`src/rtl/input_capture_unit.sv`:
```
// Timer input-capture stage.
// Synchronizes the external capture pin, detects the selected edge and
// timestamps it with the live counter value into a small show-ahead FIFO.
// Optional noise filter: define CAP_NOISE_FILTER_EN to insert a FILT_LEN-sample
// majority-free (all-equal) glitch filter between the synchronizer and the
// edge detector.
module input_capture_unit #(
  parameter int FIFO_DEPTH  = 4,
  parameter int SYNC_STAGES = 2,
  parameter int FILT_LEN    = 4
) (
  input  logic                          i_sysclk,
  input  logic                          i_sysrst_n,
  input  logic                          i_cap_pin,
  input  logic                          i_cap_en,
  input  logic                          i_cap_clr,
  input  logic [1:0]                    i_edge_sel,
  input  logic [15:0]                   i_cnt_data,
  input  logic                          i_cap_rd,
  output logic                          o_cap_ic_flg,
  output logic [15:0]                   o_cap_cnt_data,
  output logic                          o_cap_ovr,
  output logic [$clog2(FIFO_DEPTH):0]   o_cap_level
);

  localparam int PTR_W = $clog2(FIFO_DEPTH);
  localparam logic [PTR_W:0] DEPTH_L = (PTR_W + 1)'(FIFO_DEPTH);

  typedef enum logic [1:0] {
    EDGE_RISE = 2'b00,
    EDGE_FALL = 2'b01,
    EDGE_BOTH = 2'b10,
    EDGE_NONE = 2'b11
  } edge_sel_e;

  // Elaboration-time parameter sanity checks.
  if (FIFO_DEPTH < 2 || (FIFO_DEPTH & (FIFO_DEPTH - 1)) != 0) begin : g_bad_depth
    $error("FIFO_DEPTH must be a power of 2 and at least 2");
  end
  if (SYNC_STAGES < 2) begin : g_bad_sync
    $error("SYNC_STAGES must be at least 2");
  end
  if (FILT_LEN < 2) begin : g_bad_filt
    $error("FILT_LEN must be at least 2");
  end

  logic [SYNC_STAGES-1:0] sync_ff;
  logic                   sync_q;
  logic                   edge_src;
  logic                   prev_q;
  logic                   rise;
  logic                   fall;
  logic                   hit;

  logic [15:0]            mem [FIFO_DEPTH];
  logic [PTR_W-1:0]       wr_ptr;
  logic [PTR_W-1:0]       rd_ptr;
  logic [PTR_W:0]         count;
  logic                   ovr_q;
  logic                   empty;
  logic                   full;
  logic                   do_pop;
  logic                   do_push;

  // Metastability synchronizer chain on the asynchronous capture pin.
  always_ff @(posedge i_sysclk or negedge i_sysrst_n) begin
    if (!i_sysrst_n) begin
      sync_ff <= '0;
    end else begin
      // NOTE: sequential state uses non-blocking assignments so every flop
      // samples the pre-edge value of its neighbour, forming a real shift chain.
      sync_ff <= {sync_ff[SYNC_STAGES-2:0], i_cap_pin};
    end
  end

  assign sync_q = sync_ff[SYNC_STAGES-1];

`ifdef CAP_NOISE_FILTER_EN
  // The window holds the FILT_LEN most recent synchronized samples; the
  // newest one is sync_q itself, so only FILT_LEN-1 extra flops are needed.
  logic [FILT_LEN-2:0] filt_sr;
  logic [FILT_LEN-1:0] filt_win;
  logic                filt_lvl;

  assign filt_win = {filt_sr, sync_q};

  // Filtered level follows the pin only once all window samples agree.
  always_ff @(posedge i_sysclk or negedge i_sysrst_n) begin
    if (!i_sysrst_n) begin
      filt_sr  <= '0;
      filt_lvl <= 1'b0;
    end else begin
      filt_sr <= filt_win[FILT_LEN-2:0];
      if (&filt_win) begin
        filt_lvl <= 1'b1;
      end else if (~|filt_win) begin
        filt_lvl <= 1'b0;
      end
    end
  end

  assign edge_src = filt_lvl;
`else
  assign edge_src = sync_q;
`endif

  // Previous-sample register tracks the level even while capture is disabled,
  // so enabling with the pin already high does not fake an edge.
  always_ff @(posedge i_sysclk or negedge i_sysrst_n) begin
    if (!i_sysrst_n) begin
      prev_q <= 1'b0;
    end else begin
      prev_q <= edge_src;
    end
  end

  assign rise = edge_src & ~prev_q;
  assign fall = ~edge_src & prev_q;

  // Edge qualification against the selected polarity.
  always_comb begin
    // NOTE: default first so every path assigns hit and no latch is inferred.
    hit = 1'b0;
    unique case (edge_sel_e'(i_edge_sel))
      EDGE_RISE: hit = rise;
      EDGE_FALL: hit = fall;
      EDGE_BOTH: hit = rise | fall;
      EDGE_NONE: hit = 1'b0;
    endcase
    hit = hit & i_cap_en;
  end

  assign empty   = (count == '0);
  assign full    = (count == DEPTH_L);
  assign do_pop  = i_cap_rd & ~empty & ~i_cap_clr;
  // A full FIFO still accepts a write when the head is popped in the same cycle.
  assign do_push = hit & (~full | do_pop) & ~i_cap_clr;

  // Timestamp storage; contents are never visible while empty.
  always_ff @(posedge i_sysclk) begin
    // NOTE: storage array is deliberately left unreset; the output gating on
    // empty hides stale data, and an unreset array maps onto plain RAM.
    if (do_push) begin
      mem[wr_ptr] <= i_cnt_data;
    end
  end

  // Pointer, occupancy and sticky overrun bookkeeping; clear wins over all.
  always_ff @(posedge i_sysclk or negedge i_sysrst_n) begin
    if (!i_sysrst_n) begin
      wr_ptr <= '0;
      rd_ptr <= '0;
      count  <= '0;
      ovr_q  <= 1'b0;
    end else if (i_cap_clr) begin
      wr_ptr <= '0;
      rd_ptr <= '0;
      count  <= '0;
      ovr_q  <= 1'b0;
    end else begin
      if (do_push) begin
        wr_ptr <= wr_ptr + 1'b1;
      end
      if (do_pop) begin
        rd_ptr <= rd_ptr + 1'b1;
      end
      if (do_push && !do_pop) begin
        count <= count + 1'b1;
      end else if (do_pop && !do_push) begin
        count <= count - 1'b1;
      end
      if (hit && full && !do_pop) begin
        ovr_q <= 1'b1;
      end
    end
  end

  assign o_cap_ic_flg   = ~empty;
  assign o_cap_cnt_data = empty ? 16'h0000 : mem[rd_ptr];
  assign o_cap_ovr      = ovr_q;
  assign o_cap_level    = count;

endmodule

```
`config.mk`:
```
export PLATFORM = ihp-sg13g2
export DESIGN_NAME = input_capture_unit
export DESIGN_NICKNAME = d
export VERILOG_FILES = /design/src/rtl/input_capture_unit.sv
export SDC_FILE = /design/constraint.sdc
export NUM_CORES = 1
export LEC_CHECK = 0
export BUFFER_PORTS_ARGS = -buffer_cell sg13g2_buf_4
export CORE_ASPECT_RATIO = 2
export CORE_UTILIZATION = 54
export CTS_CLUSTER_DIAMETER = 40
export CTS_CLUSTER_SIZE = 7
export DETAILED_ROUTE_END_ITERATION = 6
export PLACE_DENSITY_LB_ADDON = 0.12
export SKIP_LAST_GASP = 1
export SYNTH_ARGS = -nofsm -noshare
export SYNTH_HDL_FRONTEND = slang
export SYNTH_SLANG_ARGS = --single-unit
```
`constraint.sdc`:
```
create_clock -name i_sysclk -period 2.6 [get_ports i_sysclk]
set_input_delay 0.26 -clock i_sysclk [delete_from_list [all_inputs] [get_ports i_sysclk]]
set_output_delay 0.26 -clock i_sysclk [all_outputs]
set_load 0.01 [all_outputs]
```
`ihp-sg13g2_excerpts/config.mk`:
```
# From ihp-sg13g2/config.mk (excerpt)
# The design's config.mk overrides what is set with ?=.
export DONT_USE_CELLS += \
sg13g2_lgcp_1 \
sg13g2_sighold \
sg13g2_slgcp_1 \
sg13g2_dfrbp_2
export IO_PLACER_V ?= Metal2
export IO_PLACER_H ?= Metal3
export MIN_ROUTING_LAYER    ?= Metal2
export MAX_ROUTING_LAYER    ?= Metal5
```
`ihp-sg13g2_excerpts/tech.lef`:
```
# From ihp-sg13g2/lef/sg13g2_tech.lef (excerpt)
LAYER Metal1
  TYPE ROUTING ;
  DIRECTION HORIZONTAL ;
  PITCH 0.42 ;
  WIDTH 0.16 ;
END Metal1
LAYER Metal2
  TYPE ROUTING ;
  DIRECTION VERTICAL ;
  PITCH 0.48 ;
  WIDTH 0.20 ;
END Metal2
LAYER Metal3
  TYPE ROUTING ;
  DIRECTION HORIZONTAL ;
  PITCH 0.42 ;
  WIDTH 0.20 ;
END Metal3
LAYER Metal4
  TYPE ROUTING ;
  DIRECTION VERTICAL ;
  PITCH 0.48 ;
  WIDTH 0.20 ;
END Metal4
LAYER Metal5
  TYPE ROUTING ;
  DIRECTION HORIZONTAL ;
  PITCH 0.42 ;
  WIDTH 0.20 ;
END Metal5
# From ihp-sg13g2/lef/sg13g2_stdcell.lef (excerpt)
SITE CoreSite
  CLASS CORE ;
  SIZE 0.48 BY 3.78 ;
END CoreSite
```
`ihp-sg13g2_excerpts/setRC.tcl`:
```
# From ihp-sg13g2/setRC.tcl (excerpt)
# Resistance in kohm and capacitance in pF, per um of wire. Final timing uses extracted values instead.
set_layer_rc -layer Metal2 -resistance 2.53519E-03 -capacitance 1.69121E-04
set_layer_rc -layer Metal3 -resistance 1.54329E-03 -capacitance 1.82832E-04
set_layer_rc -layer Metal4 -resistance 6.31424E-04 -capacitance 1.66454E-04
set_layer_rc -layer Metal5 -resistance 6.84051E-04 -capacitance 8.57431E-05
set_wire_rc -signal -resistance 2.07259E-03 -capacitance 1.73072E-04
set_wire_rc -clock -resistance 2.48603E-03 -capacitance 1.44812E-04
```
`ihp-sg13g2_excerpts/cells.lib`:
```
/* Parts of the Liberty data used for synthesis and timing (excerpt, values as in the source).
   Cells: for some kinds of gate, the type with the most total area after synthesis (run 1). It also
   covers part of the worst setup path after synthesis (run 1). Delay tables are given for some arcs
   of that path, cut to the rows and columns near its slews and loads. Where several tables fit an
   arc's edges, the slowest sets its delay; tables that set no delay on this path are left out.
   Further tables are examples, with their first few index points only. Everything else is left out.
   */
/* ihp-sg13g2/lib/sg13g2_stdcell_typ_1p20V_25C.lib */
library (sg13g2_stdcell_typ_1p20V_25C) {
  delay_model : table_lookup;
  capacitive_load_unit (1,pf);
  leakage_power_unit : "1pW";
  time_unit : "1ns";
  voltage_unit : "1V";
  nom_temperature : 25;
  nom_voltage : 1.2;
  operating_conditions (sg13g2_stdcell_typ_1p20V_25C) {
    process : 1;
    temperature : 25;
    voltage : 1.2;
  }
  power_lut_template (POWER_7x7ds1) {
    variable_1 : input_transition_time;
    variable_2 : total_output_net_capacitance;
  }
  lu_table_template (TIMING_DELAY_7x7ds1) {
    variable_1 : input_net_transition;
    variable_2 : total_output_net_capacitance;
  }
  power_lut_template (passive_POWER_7x1ds1) {
    variable_1 : input_transition_time;
  }
  cell (sg13g2_a221oi_1) {
    area : 14.5152;
    pin (Y) {
      direction : "output";
      function : "!((A1*A2)+(B1*B2)+C1)";
      timing () {
        related_pin : "B2";
        timing_sense : negative_unate;
        timing_type : combinational;
        when : "(A1 * !A2 * B1 * !C1)";
        cell_rise (TIMING_DELAY_7x7ds1) {
          index_1 ("0.0186, 0.0966");
          index_2 ("0.001, 0.0234");
          values ( \
            "0.107336, 0.3069", \
            "0.136267, 0.33759" \
          );
        }
      }
    }
    pin (A1) {
      direction : "input";
      capacitance : 0.00296655;
      rise_capacitance : 0.00294125;
      fall_capacitance : 0.00299185;
    }
    pin (A2) {
      direction : "input";
      capacitance : 0.00300247;
      rise_capacitance : 0.00305076;
      fall_capacitance : 0.00295419;
    }
    pin (B1) {
      direction : "input";
      capacitance : 0.00292453;
      rise_capacitance : 0.00291621;
      fall_capacitance : 0.00293285;
    }
    pin (B2) {
      direction : "input";
      capacitance : 0.00302059;
      rise_capacitance : 0.00308525;
      fall_capacitance : 0.00295594;
    }
    pin (C1) {
      direction : "input";
      capacitance : 0.0028559;
      rise_capacitance : 0.00293337;
      fall_capacitance : 0.00277843;
    }
  }
  cell (sg13g2_buf_8) {
    area : 23.5872;
    cell_leakage_power : 692.69;
    pin (X) {
      direction : "output";
      function : "A";
      timing () {
        related_pin : "A";
        timing_sense : positive_unate;
        timing_type : combinational;
        cell_fall (TIMING_DELAY_7x7ds1) {
          index_1 ("0.0186, 0.0966");
          index_2 ("0.001, 0.1872");
          values ( \
            "0.0630408, 0.128584", \
            "0.100198, 0.166951" \
          );
        }
      }
    }
    pin (A) {
      direction : "input";
      capacitance : 0.00856578;
      rise_capacitance : 0.00870885;
      fall_capacitance : 0.00842272;
    }
  }
  cell (sg13g2_dfrbpq_1) {
    area : 48.9888;
    cell_leakage_power : 510.516;
    pin (Q) {
      direction : "output";
      function : "IQ";
    }
    pin (CLK) {
      direction : "input";
      capacitance : 0.00276968;
      rise_capacitance : 0.00296935;
      fall_capacitance : 0.00253673;
      internal_power () {
        rise_power (passive_POWER_7x1ds1) {
          index_1 ("0.0186, 0.0966");
          values ( \
            "0.0110468, 0.0106605" \
          );
        }
      }
    }
    pin (D) {
      direction : "input";
      capacitance : 0.00141962;
      rise_capacitance : 0.00140953;
      fall_capacitance : 0.00142972;
    }
    pin (RESET_B) {
      direction : "input";
      capacitance : 0.00508666;
      rise_capacitance : 0.00509659;
      fall_capacitance : 0.00507838;
    }
    ff (IQ,IQN) {
      clear : "RESET_B'";
      clocked_on : "CLK";
      next_state : "D";
    }
  }
  cell (sg13g2_inv_1) {
    area : 5.4432;
    pin (Y) {
      direction : "output";
      function : "!(A)";
      timing () {
        related_pin : "A";
        timing_sense : negative_unate;
        timing_type : combinational;
        cell_rise (TIMING_DELAY_7x7ds1) {
          index_1 ("0.0186, 0.0966, 0.174");
          index_2 ("0.001, 0.0234");
          values ( \
            "0.0205647, 0.0848969", \
            "0.0398334, 0.127379", \
            "0.0494593, 0.16103" \
          );
        }
      }
    }
    pin (A) {
      direction : "input";
      capacitance : 0.00286745;
      rise_capacitance : 0.0029192;
      fall_capacitance : 0.00281571;
    }
  }
  cell (sg13g2_mux2_1) {
    area : 18.144;
    cell_leakage_power : 246.339;
    pin (X) {
      direction : "output";
      function : "(!S*A0)+(S*A1)";
      timing () {
        related_pin : "S";
        timing_sense : negative_unate;
        timing_type : combinational;
        when : "(A0 * !A1)";
        cell_rise (TIMING_DELAY_7x7ds1) {
          index_1 ("0.0186, 0.0966");
          index_2 ("0.001, 0.0234, 0.039");
          values ( \
            "0.115562, 0.184804, 0.228487", \
            "0.148863, 0.218209, 0.261906" \
          );
        }
      }
      internal_power () {
        related_pin : "S";
        rise_power (POWER_7x7ds1) {
          index_1 ("0.0186, 0.0966, 0.174");
          index_2 ("0.001, 0.0234, 0.039");
          values ( \
            "0.00907677, 0.00945737, 0.00948487", \
            "0.00898543, 0.00934673, 0.00940513", \
            "0.00895423, 0.00924473, 0.00930633" \
          );
        }
      }
    }
    pin (A0) {
      direction : "input";
      capacitance : 0.00278055;
      rise_capacitance : 0.00282301;
      fall_capacitance : 0.00273808;
    }
    pin (A1) {
      direction : "input";
      capacitance : 0.00288461;
      rise_capacitance : 0.0029269;
      fall_capacitance : 0.00284232;
    }
    pin (S) {
      direction : "input";
      capacitance : 0.00505031;
      rise_capacitance : 0.00509659;
      fall_capacitance : 0.00500403;
    }
  }
  cell (sg13g2_nand4_1) {
    area : 10.8864;
    pin (Y) {
      direction : "output";
      function : "!(A*B*C*D)";
      timing () {
        related_pin : "D";
        timing_sense : negative_unate;
        timing_type : combinational;
        cell_fall (TIMING_DELAY_7x7ds1) {
          index_1 ("0.0966, 0.174, 0.3294, 0.6408");
          index_2 ("0.001, 0.0234, 0.039");
          values ( \
            "0.108794, 0.289985, 0.412895", \
            "0.1265, 0.313436, 0.436884", \
            "0.15249, 0.354015, 0.480567", \
            "0.187634, 0.422377, 0.557601" \
          );
        }
      }
    }
    pin (A) {
      direction : "input";
      capacitance : 0.00287103;
      rise_capacitance : 0.00290247;
      fall_capacitance : 0.00283958;
    }
    pin (B) {
      direction : "input";
      capacitance : 0.00301034;
      rise_capacitance : 0.00310698;
      fall_capacitance : 0.00291369;
    }
    pin (C) {
      direction : "input";
      capacitance : 0.00302907;
      rise_capacitance : 0.00313842;
      fall_capacitance : 0.00291972;
    }
    pin (D) {
      direction : "input";
      capacitance : 0.00299934;
      rise_capacitance : 0.00312127;
      fall_capacitance : 0.00287742;
    }
  }
  cell (sg13g2_nor2b_1) {
    area : 9.072;
    cell_leakage_power : 130.258;
    pin (Y) {
      direction : "output";
      function : "!(A+!B_N)";
    }
    pin (A) {
      direction : "input";
      capacitance : 0.00292348;
      rise_capacitance : 0.00299738;
      fall_capacitance : 0.00284958;
    }
    pin (B_N) {
      direction : "input";
      capacitance : 0.00226593;
      rise_capacitance : 0.00229613;
      fall_capacitance : 0.00223574;
    }
  }
}
```
* Word-level counts from Yosys, hierarchy flattened
Memory sizes are Yosys's and may differ from the RTL's.
Index checks and enable logic that the tools add are counted.
** Storage, ports and cells
- Bits in registers :: 11
- Bits in writable memories :: 64
- Input port bits :: 24
- Output and inout port bits :: 21
- Logic and storage cells :: 54
- Memories kept :: 1
** Operators by class
- $add $sub $neg :: 4
- Eq/ne operators :: 4
- Muxes and demuxes :: 13
- Bitwise logic cells :: 14
- Reductions and logical operators :: 12
** Memories
- mem :: depth 4, width 16, rd ports 1, clocked after Yosys merged registers in 0, write ports 1, line 55 : logic [15:0] mem [FIFO_DEPTH];
** Operator list (count)
- two-way mux 16 bit :: 1
- two-way mux 3 bit :: 3
- two-way mux 2 bit :: 4
- bitwise AND 1 bit :: 7
- nonzero test 2 bit :: 3
- inverter 1 bit :: 5
- adder 2 x 1 -> 2 bit, second input constant :: 2
- == test 2 bit, second input constant :: 2
- logical AND 1 bit :: 4
- two-way mux 1 bit :: 4
- case mux 1 bit (4 select lines) :: 1
- adder 3 x 1 -> 3 bit, second input constant :: 1
- == test 3 bit, second input constant :: 1
- zero test 3 bit :: 1
- nonzero test 3 bit :: 1
- subtractor 3 x 1 -> 3 bit, second input constant :: 1
- == test 2 x 1 -> 1 bit, second input constant :: 1
- zero test 1 bit :: 2
- zero test 2 bit :: 1
- bitwise OR 1 bit :: 2

* Longest topological paths before layout
Gate-level depths: netlist (run 1).
- Depth in word-level cells :: 12
- Mapped depth :: 8
- Gate-level depth less buffers :: 5

* Worst setup path after synthesis (run 1)
OpenSTA, ideal clock, no wires.
- Path type :: input -> register
- Start :: input port i_cap_clr
- End :: memory mem[3][10]
- Library setup time :: 0.118 ns
- Data arrival time :: 1.229 ns
- Required time :: 2.482 ns
- Path slack :: 1.253 ns
- Stages :: 8
- Buffers on the path :: 3
- Cell sequence :: buf_8 > inv_1 > nand2_1 > a221oi_1 > nand4_1 > buf_4 > buf_16 > mux2_1
** On the way
- Word-level cells in the longest chain between the ends :: 7
** Ends and longest elaborated chain
- start: declaration :: line 16 : input logic i_cap_clr,
- inverter 1 bit * :: line 135, 137
- bitwise AND 1 bit :: line 135 : assign do_pop = i_cap_rd & ~empty & ~i_cap_clr;
- bitwise OR 1 bit :: line 137 : assign do_push = hit & (~full | do_pop) & ~i_cap_clr;
- bitwise AND 1 bit :: line 137
- bitwise AND 1 bit * :: line 137
- two-way mux 1 bit * :: line 143 : if (do_push) begin
- two-way mux 1 bit (not written as such) * :: line 144 : mem[wr_ptr] <= i_cnt_data;
- end: declaration :: line 55
Mark *: on every way between the ends. The rest lies on a longest branch, timed or not.

* Final worst setup path (run 1)
- Start :: register count[0], in the netlist o_cap_level[0]
- End :: memory mem[0][11]
** On the way
- Word-level cells in the longest chain between the ends :: 9
- Elaborated cells on any way between the ends :: 11
- Those cells by class :: eq/ne (1); mux (2); bitwise (7); reduce/logical (1)
** Ends and longest elaborated chain
- start: declaration :: line 58 : logic [PTR_W:0] count;
- start signal: assignment :: line 168 : count <= count + 1'b1;
- start signal: assignment :: line 170 : count <= count - 1'b1;
- zero test 3 bit :: line 133 : assign empty = (count == '0);
- inverter 1 bit :: line 135
- bitwise AND 1 bit (2 in a row) :: line 135
- bitwise OR 1 bit * :: line 137
- bitwise AND 1 bit * (2 in a row) :: line 137
- two-way mux 1 bit * :: line 143
- two-way mux 1 bit (not written as such) * :: line 144
Marked as above.

* Use of the excerpt's cells after synthesis (run 1)
** Cells by type
- dfrbpq_1 :: count 75, area 3674.2 µm²
- mux2_1 :: count 58, area 1052.4 µm²
- nor2b_1 :: count 19, area 172.4 µm²
- buf_8 :: count 5, area 117.9 µm²
- inv_1 :: count 5, area 27.2 µm²
- a221oi_1 :: count 1, area 14.5 µm²
- nand4_1 :: count 1, area 10.9 µm²
- types not in the excerpt (24) :: count 81, area 1328.1 µm²
- total :: count 245, area 6397.5 µm²

* Slew, load and delay along the worst setup path after synthesis (run 1)
OpenSTA, ideal clock, no wires.
** Launch
- Path type :: input -> register
- Input arrival :: 0.2600 ns
** Arc by arc
- buf_8 :: arc A->X, edge in and out fall->fall, input transition 0.0000 ns, output load 0.0301 pF, cell delay 0.0644 ns, arrival at the output 0.3244 ns
- inv_1 :: arc A->Y, edge in and out fall->rise, input transition 0.0262 ns, output load 0.0088 pF, cell delay 0.0455 ns, arrival at the output 0.3699 ns
- nand2_1 :: arc A->Y, edge in and out rise->fall, input transition 0.0446 ns, output load 0.0054 pF, cell delay 0.0576 ns, arrival at the output 0.4275 ns
- a221oi_1 :: arc B2->Y, edge in and out fall->rise, input transition 0.0475 ns, output load 0.0201 pF, cell delay 0.2890 ns, arrival at the output 0.7165 ns
- nand4_1 :: arc D->Y, edge in and out rise->fall, input transition 0.3163 ns, output load 0.0036 pF, cell delay 0.1731 ns, arrival at the output 0.8896 ns
- buf_4 :: arc A->X, edge in and out fall->fall, input transition 0.0967 ns, output load 0.0467 pF, cell delay 0.1321 ns, arrival at the output 1.0216 ns
- buf_16 :: arc A->X, edge in and out fall->fall, input transition 0.0514 ns, output load 0.0500 pF, cell delay 0.0875 ns, arrival at the output 1.1092 ns
- mux2_1 :: arc S->X, edge in and out fall->rise, input transition 0.0263 ns, output load 0.0014 pF, cell delay 0.1201 ns, arrival at the output 1.2293 ns
** At the end point
- Data arrival time :: 1.2293 ns
- Required time :: 2.4822 ns
- Path slack :: 1.2529 ns

==> impl_metrics.tcl, run 1 <==
set metrics [dict create \
    routed_wl_mm 9.96 \
    yosysSeqAreaShare_pct 57.4 \
    max_cap_viol_count 0 \
    route.detailed.vias_per_inst 5.52 \
    period_share_pct 66.8 \
    n_antenna_cell 0 \
    grt.overflow.total 0 \
    grt_pass1_vias 2309 \
    path_cells "nor2_1, and2_1, a221oi_1, nand3b_1, buf_2, mux2_1" \
    hold_slack_ns 0.0618 \
    hold_viol 0 \
    p_leak_nw 274 \
    critical_path_buf_inv_count 1 \
    design.core.area_um2 11500 \
    clockRootBuffer "buf_8" \
    io_pins 45 \
    ys_types 31 \
    hpwl_mm 7.54 \
    ir_worst_vdd_mv 3.40 \
    cts_resized 0 \
    drcViolationCount 0 \
    outcome "complete, but fails checks" \
    synth.most_common_cell "dfrbpq_1" \
    crit_path_top_delay_cell "nand3b_1" \
    fin_util_pct 70.5 \
    fin_nets 397 \
    hp-class "in -> reg" \
    antenna_found_initial 0 \
    maxSlewHeadroom_pct 84.6 \
    yosysTopAreaCellShare_pct 57.4 \
    setup_tns_ns 0 \
    fin_cells 376 \
    cts_tree "built" \
    cts_setup_buffers 0 \
    clock-sinks 75 \
    synth_area_leaders "dfrbpq_1 (57%), mux2_1 (16%), mux4_1 (9.5%), nor2b_1 (2.7%), mux2_2 (1.9%)" \
    htree_levels 4 \
    violations "fanout limit" \
    end_kind "flip-flop" \
    worst_path_largest_cell_delay_ns 0.43 \
    routedWlPerCell_um 26.5 \
    crit_path_max_fanout 8 \
    dp_cells 354 \
    grtUsageTotal_pct 7.22 \
    numCtsBuffers 17 \
    finalCriticalPeriod_ns 1.74 \
    design_power_total_mw 3.31 \
    placed_area_um2 7360 \
    die_y_um 189 \
    fillers 514 \
    cts.clk_slew.worst_paths_ns 0.03 \
    grt_pass1_wl_mm 16.0 \
    drt_iter0_drc 79 \
    port_buffers 44 \
    path_class "reg -> reg" \
    start_util_pct 55.4 \
    synth_common_cells "dfrbpq_1 (75), mux2_1 (58), nor2b_1 (19)" \
    setup_slack_ns 0.862 \
    routabilityCongestion 0.469 \
    synthCells 245 \
    startpoint_type "flip-flop" \
    drv_slew 0 \
    die_width_um 112 \
    setup_viol 0 \
    syn_area_um2 6400 \
    rows 40 \
    grt_max_degree 17 \
    ys_warn_count 1 \
    rsz0062_at_grt "no" \
    cts-hold-fix-buffers 0 \
    tapCellCount 0 \
    max_freq_ghz 0.575 \
    drive_gt1_share_pct 18.6 \
    crit_family "simple AND/OR/NAND/NOR gates" \
    via_count 2074 \
    ys_ff_latch 75 \
    crit_required_ns 2.77 \
    first_pass_iters 4 \
    drv_fanout 1 \
    fin_area_um2 8140 \
    clk_latency_ns 0.29 \
    clock_path_buffers 2 \
    final_antenna_net_count 0 \
    area_growth_pct 27.2 \
    dieArea_um2 21200 \
    post-place-ws_ns 0.756 \
    skew_ns 0.00774 \
    synth_area_per_cell_um2 26.1 \
    synth_top_area_cell "dfrbpq_1" \
    worst_slew_pin_slew_ns 0.387 \
    arrival_ns 1.91 \
    power_density_nw_per_um2 407 \
    synthFlopType "dfrbpq_1" \
]
worst reg2reg max path, stage delays in order (launching register included):
cell and delay (ns):
dfrbpq_1 0.24, nor2_1 0.07, and2_1 0.11, a221oi_1 0.34, nand3b_1 0.43, buf_2 0.25, mux2_1 0.16
worst paths after layout:
kind | from | to | slack (ns) | cells past startpoint
max | o_cap_level[0] | mem[0][11] | 0.86 | 6
max in group asynchronous | i_sysrst_n | sync_ff[0] | 2.15 | 2
min reg2reg | sync_ff[0] | sync_ff[1] | 0.19 | 0
min | i_cap_pin | sync_ff[0] | 0.06 | 1
min in group asynchronous | i_sysrst_n | o_cap_ovr | 0.16 | 1
max reg2reg | o_cap_level[0] | mem[0][11] | 0.86 | 6
layer usage:
metal	up-vias	global-route usage, %	wire, um	part of all wire (%)
Metal5	-	0	0	0
Metal4	0	0	56	0.56
Metal3	18	9.63	3730	37
Metal2	900	20.4	6170	62
Metal1	1156	-	-	-
layout by cell type, fill, tap and decap left out, drive strengths merged, types with 2 or more instances in the layout:
cell type,n
a21oi,5
and2,5
buf,78
dfrbpq,75
inv,10
mux2,64
mux4,16
nand2,6
nand2b,2
nand3,2
nand3b,2
nor2,10
nor2b,20
nor3,4
o21ai,3
tiehi,64
xnor2,2
report_power, final:
| group | total, mW | switching (mW) | internal [mW] |
|---|---|---|---|
| logic | 0.249 | 0.0698 | 0.179 |
| clock network | 1.30 | 0.378 | 0.925 |
| registers | 1.76 | 0.0409 | 1.72 |
| total | 3.31 | 0.489 | 2.82 |
area by class of cell:
cell class	count	area (um^2)	share of cell area [%]
multi-input cells	149	2430	29.9
clock buffers	17	749	9.21
tie cells	64	464	5.71
repair buffers	61	766	9.41
inverters	5	27.2	0.334
flip-flops and latches	75	3670	45.2
clock inverters	5	27.2	0.334
sequential cells by signal, summed over array words and instances, names as in the netlist:
register / flops
mem: 64
o_cap_level: 3
rd_ptr: 2
sync_ff: 2
wr_ptr: 2
o_cap_ovr: 1
prev_q: 1
kinds of logic after synthesis:
family | after synthesis | share of synthesized area (%)
AOI/OAI and AO/OA | 11 | 1.73
xor gates and xnor gates | 3 | 0.681
buffers and inverters | 20 | 4.48
DFF | 75 | 57.4
muxes | 80 | 27.9
other | 1 | 0.113
and+or+nand+nor | 55 | 7.71
Power figures use the tool's default switching activity.
==> run 2: changes to the inputs <==
CORE_UTILIZATION = 52   (was 54)
clock period = 1.53 ns   (was 2.6 ns; I/O delays follow)
==> run 2 against run 1 <==
Sequential power increased by 70%; flip-flop and latch count unchanged; critical path type is now reg -> out; sequential share of layout area decreased by 0.74 points; first-iteration DRC count increased by 16%; non-clock buffer count increased by 11; the run still ends with fanout limit unresolved; register-to-register slack got worse by 0.73 ns; final area increased by 1.7%; die area increased by 2.9%; clock-buffer cell count unchanged; largest power group unchanged; highest routed layer unchanged.
==> impl_metrics.tcl, run 2 (synthesis gave the netlist of run 1 again) <==
set metrics [dict create \
    outcome "complete, but fails checks" \
    violations "fanout limit" \
    grt.overflow.total 0 \
    hpwl_mm 7.56 \
    post-place-ws_ns 0.0275 \
    p_leak_nw 303 \
    hold_slack_ns 0.0422 \
    htree_levels 4 \
    dieArea_um2 21800 \
    dr_wl_metal4_um 122 \
    fin_nets 408 \
    maxSlewHeadroom_pct 87.6 \
    largest_register_ffs 64 \
    tapCellCount 0 \
    clockRootBuffer "buf_8" \
    largest_register "mem" \
    cts_tree "built" \
    crit_path_top_delay_cell "mux4_1" \
    drcViolationCount 0 \
    antenna_found_initial 0 \
    r2r_start "prev_q" \
    numCtsBuffers 17 \
    max_freq_ghz 0.706 \
    grtUsageTotal_pct 6.95 \
    worst_path_largest_cell_delay_ns 0.32 \
    path_cells "buf_1, mux4_1, nor2b_1, buf_4" \
    final_antenna_net_count 0 \
    ff2ff_path_depth 7 \
    path_class "reg -> out" \
    routabilityCongestion 0.481 \
    drv_fanout 1 \
    ir_worst_vdd_mv 6.47 \
    worst_slew_pin_slew_ns 0.311 \
    grt_pass1_vias 2339 \
    port_buffers 44 \
    via_count 2111 \
    drv_slew 0 \
    start_util_pct 53.1 \
    fillers 534 \
    crit_family "buffers and inverters" \
    cp_num_cells 4 \
    drive_gt1_share_pct 19.6 \
    crit_required_ns 1.38 \
    r2r_setup_slack_ns 0.13 \
    clock_path_buffers 2 \
    routedWlPerCell_um 25.7 \
    n_antenna_cell 0 \
    period_share_pct 92.6 \
    finalCriticalPeriod_ns 1.42 \
    seq_area_um2 3670 \
    setup_tns_ns 0 \
    crit_path_max_fanout 6 \
    grt_pass1_wl_mm 15.8 \
    grt_max_degree 17 \
    area_growth_pct 29.3 \
    routed_wl_mm 9.95 \
    first_pass_iters 4 \
    dp_cells 363 \
    arrival_ns 1.26 \
    wl_metal2_mm 5.89 \
    end_kind "output port" \
    cp-startpoint "rd_ptr[0]" \
    skew_ns 0.00696 \
    wl_metal3_mm 3.94 \
    fin_cells 387 \
    drt_iter0_drc 92 \
    route.detailed.vias_per_inst 5.45 \
    rows 41 \
    layout_commonest_cell "dfrbpq_1" \
    worstReg2RegEnd "mem[0][3]" \
    worstSetupEndpoint "o_cap_cnt_data[8]" \
    hp-class "in -> async" \
    startpoint_type "flip-flop" \
    max_cap_viol_count 0 \
    die_width_um 113 \
    io_pins 45 \
    multi_input_area_um2 2440 \
    clock-sinks 75 \
    die_y_um 192 \
    hold_viol 0 \
    cts.clk_slew.worst_paths_ns 0.03 \
    rsz0062_at_grt "no" \
    setup_viol 0 \
    design.core.area_um2 12100 \
    final_cell_mix "dfrbpq_1 (75), tiehi (64), mux2_1 (58)" \
    power_density_nw_per_um2 682 \
    setup_slack_ns 0.114 \
    clk_latency_ns 0.30 \
    critical_path_buf_inv_count 2 \
]
run 2: cell types whose count changed in the layout (fill, tap and decap cells not counted):
cell           delta
buf_1             +5
nor3_1            -1
buf_4             +3
nor3_2            +1
dlygate4sd3_1     +1
buf_8             +1
buf_2             +1
run 2: routing by layer:
layer	up-vias	share of wire, %	GRT usage (%)
Metal1	1174	-	-
Metal2	907	59	18.7
Metal3	30	40	9.98
Metal4	0	1.2	0
Metal5	-	0	0
run 2: layout make-up:
cell class | instances | share of cell area, %
clock inverters | 5 | 0.329
repair buffers | 72 | 10.8
inverters | 5 | 0.329
multi-input cells | 149 | 29.5
flip-flops and latches | 75 | 44.4
tie cells | 64 | 5.61
clock buffers | 17 | 9.06
run 2: how the worst min path moves through the flow:
stage | slack, ns | to | cells past startpoint
finish | 0.04 | sync_ff[0] | 1
global route | 0.01 | sync_ff[0] | 1
CTS | 0.03 | o_cap_level[1] | 1
detailed placement | 0.20 | sync_ff[1] | 0
global placement | 0.21 | sync_ff[1] | 0
floorplan | 0.18 | sync_ff[1] | 0
run 2: repair_timing:
item                                   in CTS  in global routing
gates resized for setup                     0                  4
setup buffers                               0                  1
setup endpoints to repair                   0                 56
endpoints found under the hold margin       1                  0
hold buffers                                1                  0
run 2: through the flow:
step                utilization [%]  area (um^2)  power [mW]
finish                         68.7         8270        5.64
CTS                            68.4         8250        5.68
global route                   68.7         8270        5.81
floorplan                         -         6850        3.32
detailed placement             61.9         7460        3.45
global placement               61.9         7460        3.43
run 2: report_power, final:
| part | internal (mW) | switching, mW |
|---|---|---|
| Sequential | 2.92 | 0.0668 |
| Combinational | 0.308 | 0.124 |
| Clock | 1.57 | 0.643 |
| Total | 4.80 | 0.834 |
==> run 3: changes to the inputs <==
CORE_UTILIZATION = 54   (was 52)
MAX_ROUTING_LAYER = Metal4   (was not set)
clock period = 1.5 ns   (was 1.53 ns; I/O delays follow)
==> run 3 against run 2 <==
Critical endpoint is now o_cap_cnt_data[10]; the run still ends with fanout limit unresolved; combinational power rose by 3%; sequential power is 2% higher; flip-flop and latch count unchanged; sequential share of layout area is 0.12 points lower; final area is 0.26% higher; clock skew shrank 0.0014 ns; clock-buffer cell count stayed put; largest power group unchanged; register-to-register slack got worse by 0.03 ns; utilization up 3.2 points; first-iteration DRC count is 1.1% higher; non-clock buffer count is 2 lower.
==> impl_metrics.tcl, run 3 (synthesis gave the netlist of run 1 again) <==
set metrics [dict create \
    crit_path_frequent_cell "buf_4" \
    routed_wl_mm 10.0 \
    routedWlPerCell_um 26.1 \
    cts_tree "built" \
    start_util_pct 55.4 \
    drv_fanout 1 \
    crit_required_ns 1.35 \
    r2r_start "prev_q" \
    p_comb_share_pct 7.7 \
    switching_share_pct 14.6 \
    cts_resized 0 \
    clockRootBuffer "buf_8" \
    hold_viol 0 \
    worstReg2RegEnd "mem[3][15]" \
    die_y_um 189 \
    multi_input_area_um2 2430 \
    outcome "complete, but fails checks" \
    worst_slew_pin_slew_ns 0.296 \
    p_sw_uw 838 \
    fin_area_um2 8300 \
    grt_max_degree 17 \
    layout_commonest_cell "dfrbpq_1" \
    startpoint_type "flip-flop" \
    cp_num_cells 4 \
    maxSlewHeadroom_pct 88.2 \
    max_freq_ghz 0.697 \
    max_cap_viol_count 0 \
    violations "fanout limit" \
    end_kind "output port" \
    final_antenna_net_count 0 \
    power_density_nw_per_um2 692 \
    grtUsageTotal_pct 9.76 \
    clock_path_buffers 2 \
    via_count 2099 \
    fin_nets 406 \
    first_pass_iters 4 \
    cp-startpoint "rd_ptr[0]" \
    io_pins 45 \
    hpwl_mm 7.36 \
    p_leak_nw 276 \
    setup_tns_ns 0 \
    rows 40 \
    r2r_setup_slack_ns 0.10 \
    die_width_um 112 \
    clock-sinks 75 \
    grt_pass1_wl_mm 15.8 \
    critical_path_buf_inv_count 2 \
    period_share_pct 95.6 \
    drt_iter0_drc 93 \
    skew_ns 0.00556 \
    path_cells "buf_4, mux4_1, nor2b_1, buf_4" \
    worst_path_largest_cell_delay_ns 0.36 \
    antenna_found_initial 0 \
    clk_latency_ns 0.29 \
    n_antenna_cell 0 \
    crit_family "flip-flops" \
    clkPwrFrac_pct 39.1 \
    crit_path_top_delay_cell "dfrbpq_1" \
    crit_path_max_fanout 6 \
    routabilityCongestion 0.569 \
    design.core.area_um2 11500 \
    arrival_ns 1.28 \
    path_class "reg -> out" \
    ir_worst_vdd_mv 6.07 \
    power.internal_mw 4.90 \
    fillers 471 \
    setup_viol 0 \
    tapCellCount 0 \
    ff2ff_path_depth 7 \
    largest_register_ffs 64 \
    area_growth_pct 29.7 \
    numCtsBuffers 17 \
    pwr-share-seq_pct 53.1 \
    placed_area_um2 7490 \
    dieArea_um2 21200 \
    seq_area_um2 3670 \
    hp-class "in -> async" \
    drive_gt1_share_pct 21.6 \
    htree_levels 4 \
    finalCriticalPeriod_ns 1.43 \
    route.detailed.vias_per_inst 5.45 \
    rsz0062_at_grt "no" \
    drv_slew 0 \
    port_buffers 44 \
    grt.overflow.total 0 \
    cts.clk_slew.worst_paths_ns 0.03 \
    largest_register "mem" \
    grt_pass1_vias 2328 \
    drcViolationCount 0 \
    worstSetupEndpoint "o_cap_cnt_data[10]" \
    final_cell_mix "dfrbpq_1 (75), tiehi (64), mux2_1 (58)" \
]
[run 3: cell types whose count changed in the layout (fill, tap and decap cells not counted), sizes merged]
cell  before  now
buf       88   86
[run 3: power by group through the flow]
stage | combinational (mW) | clock (mW) | sequential, mW
final | 0.443 | 2.25 | 3.05
after global placement | 0.434 | 0 | 3.07
after global routing | 0.476 | 2.36 | 3.06
after floorplan | 0.333 | 0 | 3.05
after detailed placement | 0.439 | 0 | 3.08
after CTS | 0.445 | 2.28 | 3.05
[run 3: timing repair]
action | in CTS | in global routing
setup endpoints to repair | 0 | 63
hold buffers | 1 | 0
endpoints found under the hold margin | 1 | 0
setup buffers | 0 | 1
[run 3: worst min-delay path by stage]
stage                     startpoint         end
after floorplan            i_cap_pin  sync_ff[0]
after detailed placement  sync_ff[0]  sync_ff[1]
after global routing      i_sysrst_n   o_cap_ovr
after CTS                 i_sysrst_n   o_cap_ovr
after global placement    sync_ff[0]  sync_ff[1]
final                     i_sysrst_n   o_cap_ovr
[run 3: metal layers]
| layer | vias to the layer above | wire (um) | global-route usage, % |
|---|---|---|---|
| Metal5 | - | 0 | - |
| Metal4 | 0 | 78 | 0 |
| Metal3 | 10 | 3960 | 10.1 |
| Metal2 | 913 | 6000 | 19.1 |
| Metal1 | 1176 | - | - |
[run 3: final cells by class]
| class | instances | share of cell area [%] |
|---|---|---|
| Sequential cell | 75 | 44.3 |
| Multi-Input combinational cell | 149 | 29.3 |
| Timing Repair Buffer | 70 | 11.1 |
| Clock buffer | 17 | 9.03 |
| Tie cell | 64 | 5.60 |
| Clock inverter | 5 | 0.328 |
| Inverter | 5 | 0.328 |
[run 3: through the flow]
stage | power, mW | setup WS (ns) | util (%) | instances | hold slack (ns)
2_1_floorplan | 3.38 | 0.159 | - | 308 | 0.182
3_3_place_gp | 3.51 | 0.0784 | 64.9 | 361 | 0.198
3_5_place_dp | 3.51 | 0.0320 | 64.9 | 361 | 0.186
4_1_cts | 5.77 | 0.0243 | 71.8 | 384 | 0.0329
5_1_grt | 5.90 | 0.00606 | 71.9 | 385 | 0.0203
6_report | 5.74 | 0.0655 | 71.9 | 385 | 0.0463
